==> config.mk <==
export PLATFORM = asap7
export DESIGN_NAME = button_debounce
export DESIGN_NICKNAME = d
export VERILOG_FILES = /design/src/rtl/button_debounce_pkg.sv /design/src/rtl/debounce_channel.sv /design/src/rtl/button_debounce.sv
export SDC_FILE = /design/constraint.sdc
export NUM_CORES = 1
export LEC_CHECK = 0
export BUFFER_PORTS_ARGS = -buffer_cell BUFx2_ASAP7_75t_R
export CAP_MARGIN = 20
export CORE_AREA = 1 1 10.8 11
export CORNER = TC
export CTS_CLUSTER_DIAMETER = 15
export DETAILED_ROUTE_END_ITERATION = 8
export DIE_AREA = 0 0 11.8 12
export PLACE_DENSITY = 0.54
export RECOVER_POWER = 100
export SLEW_MARGIN = 10
export SYNTH_ARGS = -nofsm -noshare
export SYNTH_HDL_FRONTEND = slang
export SYNTH_SLANG_ARGS = --single-unit
export TNS_END_PERCENT = 1
==> constraint.sdc <==
# times in ps, capacitances in fF
create_clock -name clk -period 699 [get_ports clk]
set_clock_uncertainty 20 [all_clocks]
set_input_delay 104.85 -clock clk [delete_from_list [all_inputs] [get_ports clk]]
set_output_delay 104.85 -clock clk [all_outputs]
set_load 5 [all_outputs]
==> src/rtl/button_debounce_pkg.sv <==
// Board-level defaults shared by the button front-end: oscillator
// frequency, nominal debounce time, and the counter width helper.
package button_debounce_pkg;

  localparam int BOARD_CLK_HZ    = 12_000_000;
  localparam int DEBOUNCE_MS     = 20;
  localparam int DEFAULT_CNT_MAX = (BOARD_CLK_HZ / 1000) * DEBOUNCE_MS;

  // Bits needed to hold 0..cnt_max.
  function automatic int cnt_width(input int cnt_max);
    return $clog2(cnt_max + 1);
  endfunction

endpackage

==> src/rtl/debounce_channel.sv <==
// One button channel: 2-FF synchroniser, stability counter, registered
// debounced level. With DEBOUNCE_PULSE_EN defined it also registers
// one-cycle rise/fall pulses aligned with the level change.
module debounce_channel
  import button_debounce_pkg::*;
#(
  parameter int CNT_MAX = DEFAULT_CNT_MAX
) (
  input  logic clk,
  input  logic rst,
  input  logic raw,
  output logic db
`ifdef DEBOUNCE_PULSE_EN
  ,
  output logic rise,
  output logic fall
`endif
);

  localparam int             CW   = cnt_width(CNT_MAX);
  localparam logic [CW-1:0]  LAST = CW'(CNT_MAX - 1);

  logic          s1;
  logic          s2;
  logic [CW-1:0] cnt;
  logic          accept;

  // Synchronised level has differed from db for CNT_MAX consecutive cycles.
  assign accept = (s2 != db) && (cnt == LAST);

  // Bring the asynchronous pin into the clk domain.
  always_ff @(posedge clk) begin
    if (rst) begin
      s1 <= 1'b0;
      s2 <= 1'b0;
    end else begin
      s1 <= raw;
      s2 <= s1;
    end
  end

  // Count consecutive disagreeing cycles; any agreement restarts the count.
  always_ff @(posedge clk) begin
    if (rst) begin
      cnt <= '0;
      db  <= 1'b0;
    end else if (s2 == db) begin
      cnt <= '0;
    end else if (accept) begin
      db  <= s2;
      cnt <= '0;
    end else begin
      cnt <= cnt + 1'b1;
    end
  end

`ifdef DEBOUNCE_PULSE_EN
  // Edge pulses land in the same cycle db takes its new value.
  always_ff @(posedge clk) begin
    if (rst) begin
      rise <= 1'b0;
      fall <= 1'b0;
    end else begin
      rise <= accept &  s2;
      fall <= accept & ~s2;
    end
  end
`endif

endmodule

==> src/rtl/button_debounce.sv <==
// N independent debounced button channels; thin generate wrapper around
// debounce_channel. Optional edge pulse outputs under DEBOUNCE_PULSE_EN.
module button_debounce
  import button_debounce_pkg::*;
#(
  parameter int N       = 2,
  parameter int CNT_MAX = DEFAULT_CNT_MAX
) (
  input  logic         clk,
  input  logic         rst,
  input  logic [N-1:0] x_raw,
  output logic [N-1:0] x_db
`ifdef DEBOUNCE_PULSE_EN
  ,
  output logic [N-1:0] x_rise,
  output logic [N-1:0] x_fall
`endif
);

  for (genvar i = 0; i < N; i++) begin : g_ch
    debounce_channel #(
      .CNT_MAX (CNT_MAX)
    ) u_ch (
      .clk  (clk),
      .rst  (rst),
      .raw  (x_raw[i]),
      .db   (x_db[i])
`ifdef DEBOUNCE_PULSE_EN
      ,
      .rise (x_rise[i]),
      .fall (x_fall[i])
`endif
    );
  end

endmodule
==> impl_metrics.yaml <==
setup_path:
  cp-start-kind: "register"
  crit_arrival_ps: 335
  rrSetupSlack_ps: 385
  critPathMaxFanout: 15
  critical_path_class: "register to register"
  cp-end-kind: "register"
  cp.required_ps: 720
layout:
  nets: 200
  n_antenna_cell: 0
  fill_cells: 411
  syn2layout_area_growth_pct: 8.31
  layout-drive-gt1-share_pct: 26.9
cts:
  ctsHoldBuffers: 0
  clockRootBuffer: "BUFx2"
  cts_resized: 0
  worstSkewPairLatency_ps: 55
  cts_setup_buffers: 0
  cts-buffers-inserted: 5
  cts_tree: "built"
  cts.sinks: 42
  htree_levels: 2
  clk_pin_slew_ps: 40
  ctsLongestPathBuffers: 2
die:
  die_area_um2: 142
  start_util_pct: 29.2
  core-area_um2: 95.0
  io_pins: 6
  core.rowCount: 36
  fp.dieH_um: 12
  die_w_um: 11.8
detailed_routing:
  first_pass_iters: 2
  drt_wl_total_um: 389
  drc: 0
  wl_m4_um: 11
  avgRoutedWirePerCell_um: 1.45
  viasPerCell: 5.99
  via_count: 1610
  postRouteAntennaNets: 0
  drt_first_iter_violations: 41
  m2Wirelength_um: 182
  m3WireLength_um: 184
grt:
  grt_util_m4_pct: 0.944
  grt_pass1_vias: 1593
  top_usage_layer: "M2"
  grt_usage_pct: 3.65
  m3_usage_pct: 6.73
  grt_use_m2_pct: 8.75
  grt_start_max_net_pins: 19
  grt-ovfl-total: 0
  grt_pass1_wl_um: 693
synth:
  yosysTopAreaCell: "DFFHQNx1"
  synthDistinctLibCells: 25
  synth.area.top_cells: "DFFHQNx1 44%, OAI21x1 7.2%, XOR2x2 5.8%, AND3x1 4.7%, OR3x1 4.1%"
  syn-cell-area_um2: 27.7
  yosys_warnings: 1
  ys_ff_latch: 42
  synth_top_area_share_pct: 44.2
  syn_nets: 198
  synth_area_per_cell_um2: 0.143
  ys_seq_area_share_pct: 44.2
  syn_inst: 194
pwr:
  vdd_drop_max_v: 0.000792
  power_density_nw_per_um2: 3740
  p_leak_uw: 0.0248
place:
  gp_congestion: 0.506
  place_hpwl_um: 272
  dp_slack_ps: 389
  port-buffer-count: 5
timing:
  finalCritPeriodShare_pct: 45.0
  fin_crit_ps: 314
  rsz0062_at_grt: "false"
  relSlewSlack_pct: 61.0
  max_freq_mhz: 3180
  maxSlewViolCount: 0
  worst_slack_ps: 385
  fin_setup_tns_ps: 0
  setup_viol_count_final: 0
  hold_violations: 0
  worstMarginPinSlew_ps: 125
status:
  outcome: "finished, final reports clean"
flow_run:
  max-cap-violations: 0
min_path:
  hold_class: "register to register"
-- worst paths after layout --
| check | startpoint | end | cells after the start |
|---|---|---|---|
| max | g_ch[1].u_ch.cnt[0] | g_ch[1].u_ch.cnt[13] | 4 |
| min | g_ch[1].u_ch.s1 | g_ch[1].u_ch.s2 | 1 |
| max reg2reg | g_ch[1].u_ch.cnt[0] | g_ch[1].u_ch.cnt[13] | 4 |
| min reg2reg | g_ch[1].u_ch.s1 | g_ch[1].u_ch.s2 | 1 |
-- placed cells by master (no fill, tap or decap), types with 4 or more instances in the layout --
cell type,n
XOR2x2,10
DFFHQNx1,42
AND4x1,9
INVx1,8
OR3x1,13
AND2x2,10
OAI21x1,17
BUFx2,11
NAND2x1,10
NOR2x1,9
OA211x2,5
OR4x1,11
OR5x1,4
OR2x2,10
AND3x1,15
-- critical path: stages (launching register included) --
cell and delay, ps:
DFFHQNx1 75, OR4x1 52, NOR2x1 42, NAND3x1 65
AND4x1 45
-- synthesized netlist by cell type --
master / n
DFFHQNx1: 42
OAI21x1: 17
AND3x1: 15
OR3x1: 13
OR4x1: 11
AND2x2: 10
NAND2x1: 10
OR2x2: 10
XOR2x2: 10
AND4x1: 9
NOR2x1: 9
INVx1: 8
BUFx2: 6
OA211x2: 5
OR5x1: 4
AND5x1: 2
BUFx3: 2
BUFx6f: 2
NOR3x1: 2
XNOR2x2: 2
AND3x2: 1
AO21x1: 1
AO31x2: 1
NAND3x1: 1
OA31x2: 1
-- cell families after synthesis --
family | after synthesis | synth area share (%)
flip-flops | 42 | 44.2
XOR/XNOR | 12 | 6.94
AO/OA/AOI/OAI | 25 | 11.2
buffers and inverters | 18 | 4.52
AND/OR/NAND/NOR | 97 | 33.1
-- layer usage --
metal,vias up,part of all wire (%)
M3,32,47
M7,-,0
M2,883,47
M1,689,-
M5,0,2.6
M4,6,2.8
M6,0,0
-- registers in the layout, summed over array words and instances (netlist names) --
| register | cells |
|---|---|
| g_ch.u_ch.db | 2 |
| g_ch.u_ch.s2 | 2 |
| g_ch.u_ch.cnt | 36 |
| g_ch.u_ch.s1 | 2 |
-- layout make-up --
type | instances | area, um2 | share of cell area [%]
clock buffer | 7 | 0.642 | 2.14
clock inverter | 1 | 0.102 | 0.340
inverter | 8 | 0.350 | 1.17
multi-input combinational | 134 | 14.2 | 47.4
sequential | 42 | 12.2 | 40.8
tap | 72 | 2.10 | 6.99
timing repair buffer | 5 | 0.365 | 1.21
-- through the flow --
step                      utilization (%)  instances  cell area, um2  power [uW]  hold slack (ps)
final                                31.6        269            30.0         112             27.3
after global routing                 31.6        269            30.0         115             30.4
after CTS                            31.6        269            30.0         113             28.1
after detailed placement             30.8        261            29.3        76.4             29.2
after global placement               30.8        261            29.3        76.4             29.0
after floorplan                         -        194            27.7        76.1             28.6
-- where the power goes --
group          switching [uW]  internal, uW  leakage [uW]
logic                    1.11         0.882        0.0147
clock network            23.7          15.6      0.000844
registers               0.319          70.7       0.00921
total                    25.1          87.2        0.0248
No activity file was read; power rests on OpenSTA's default activity.
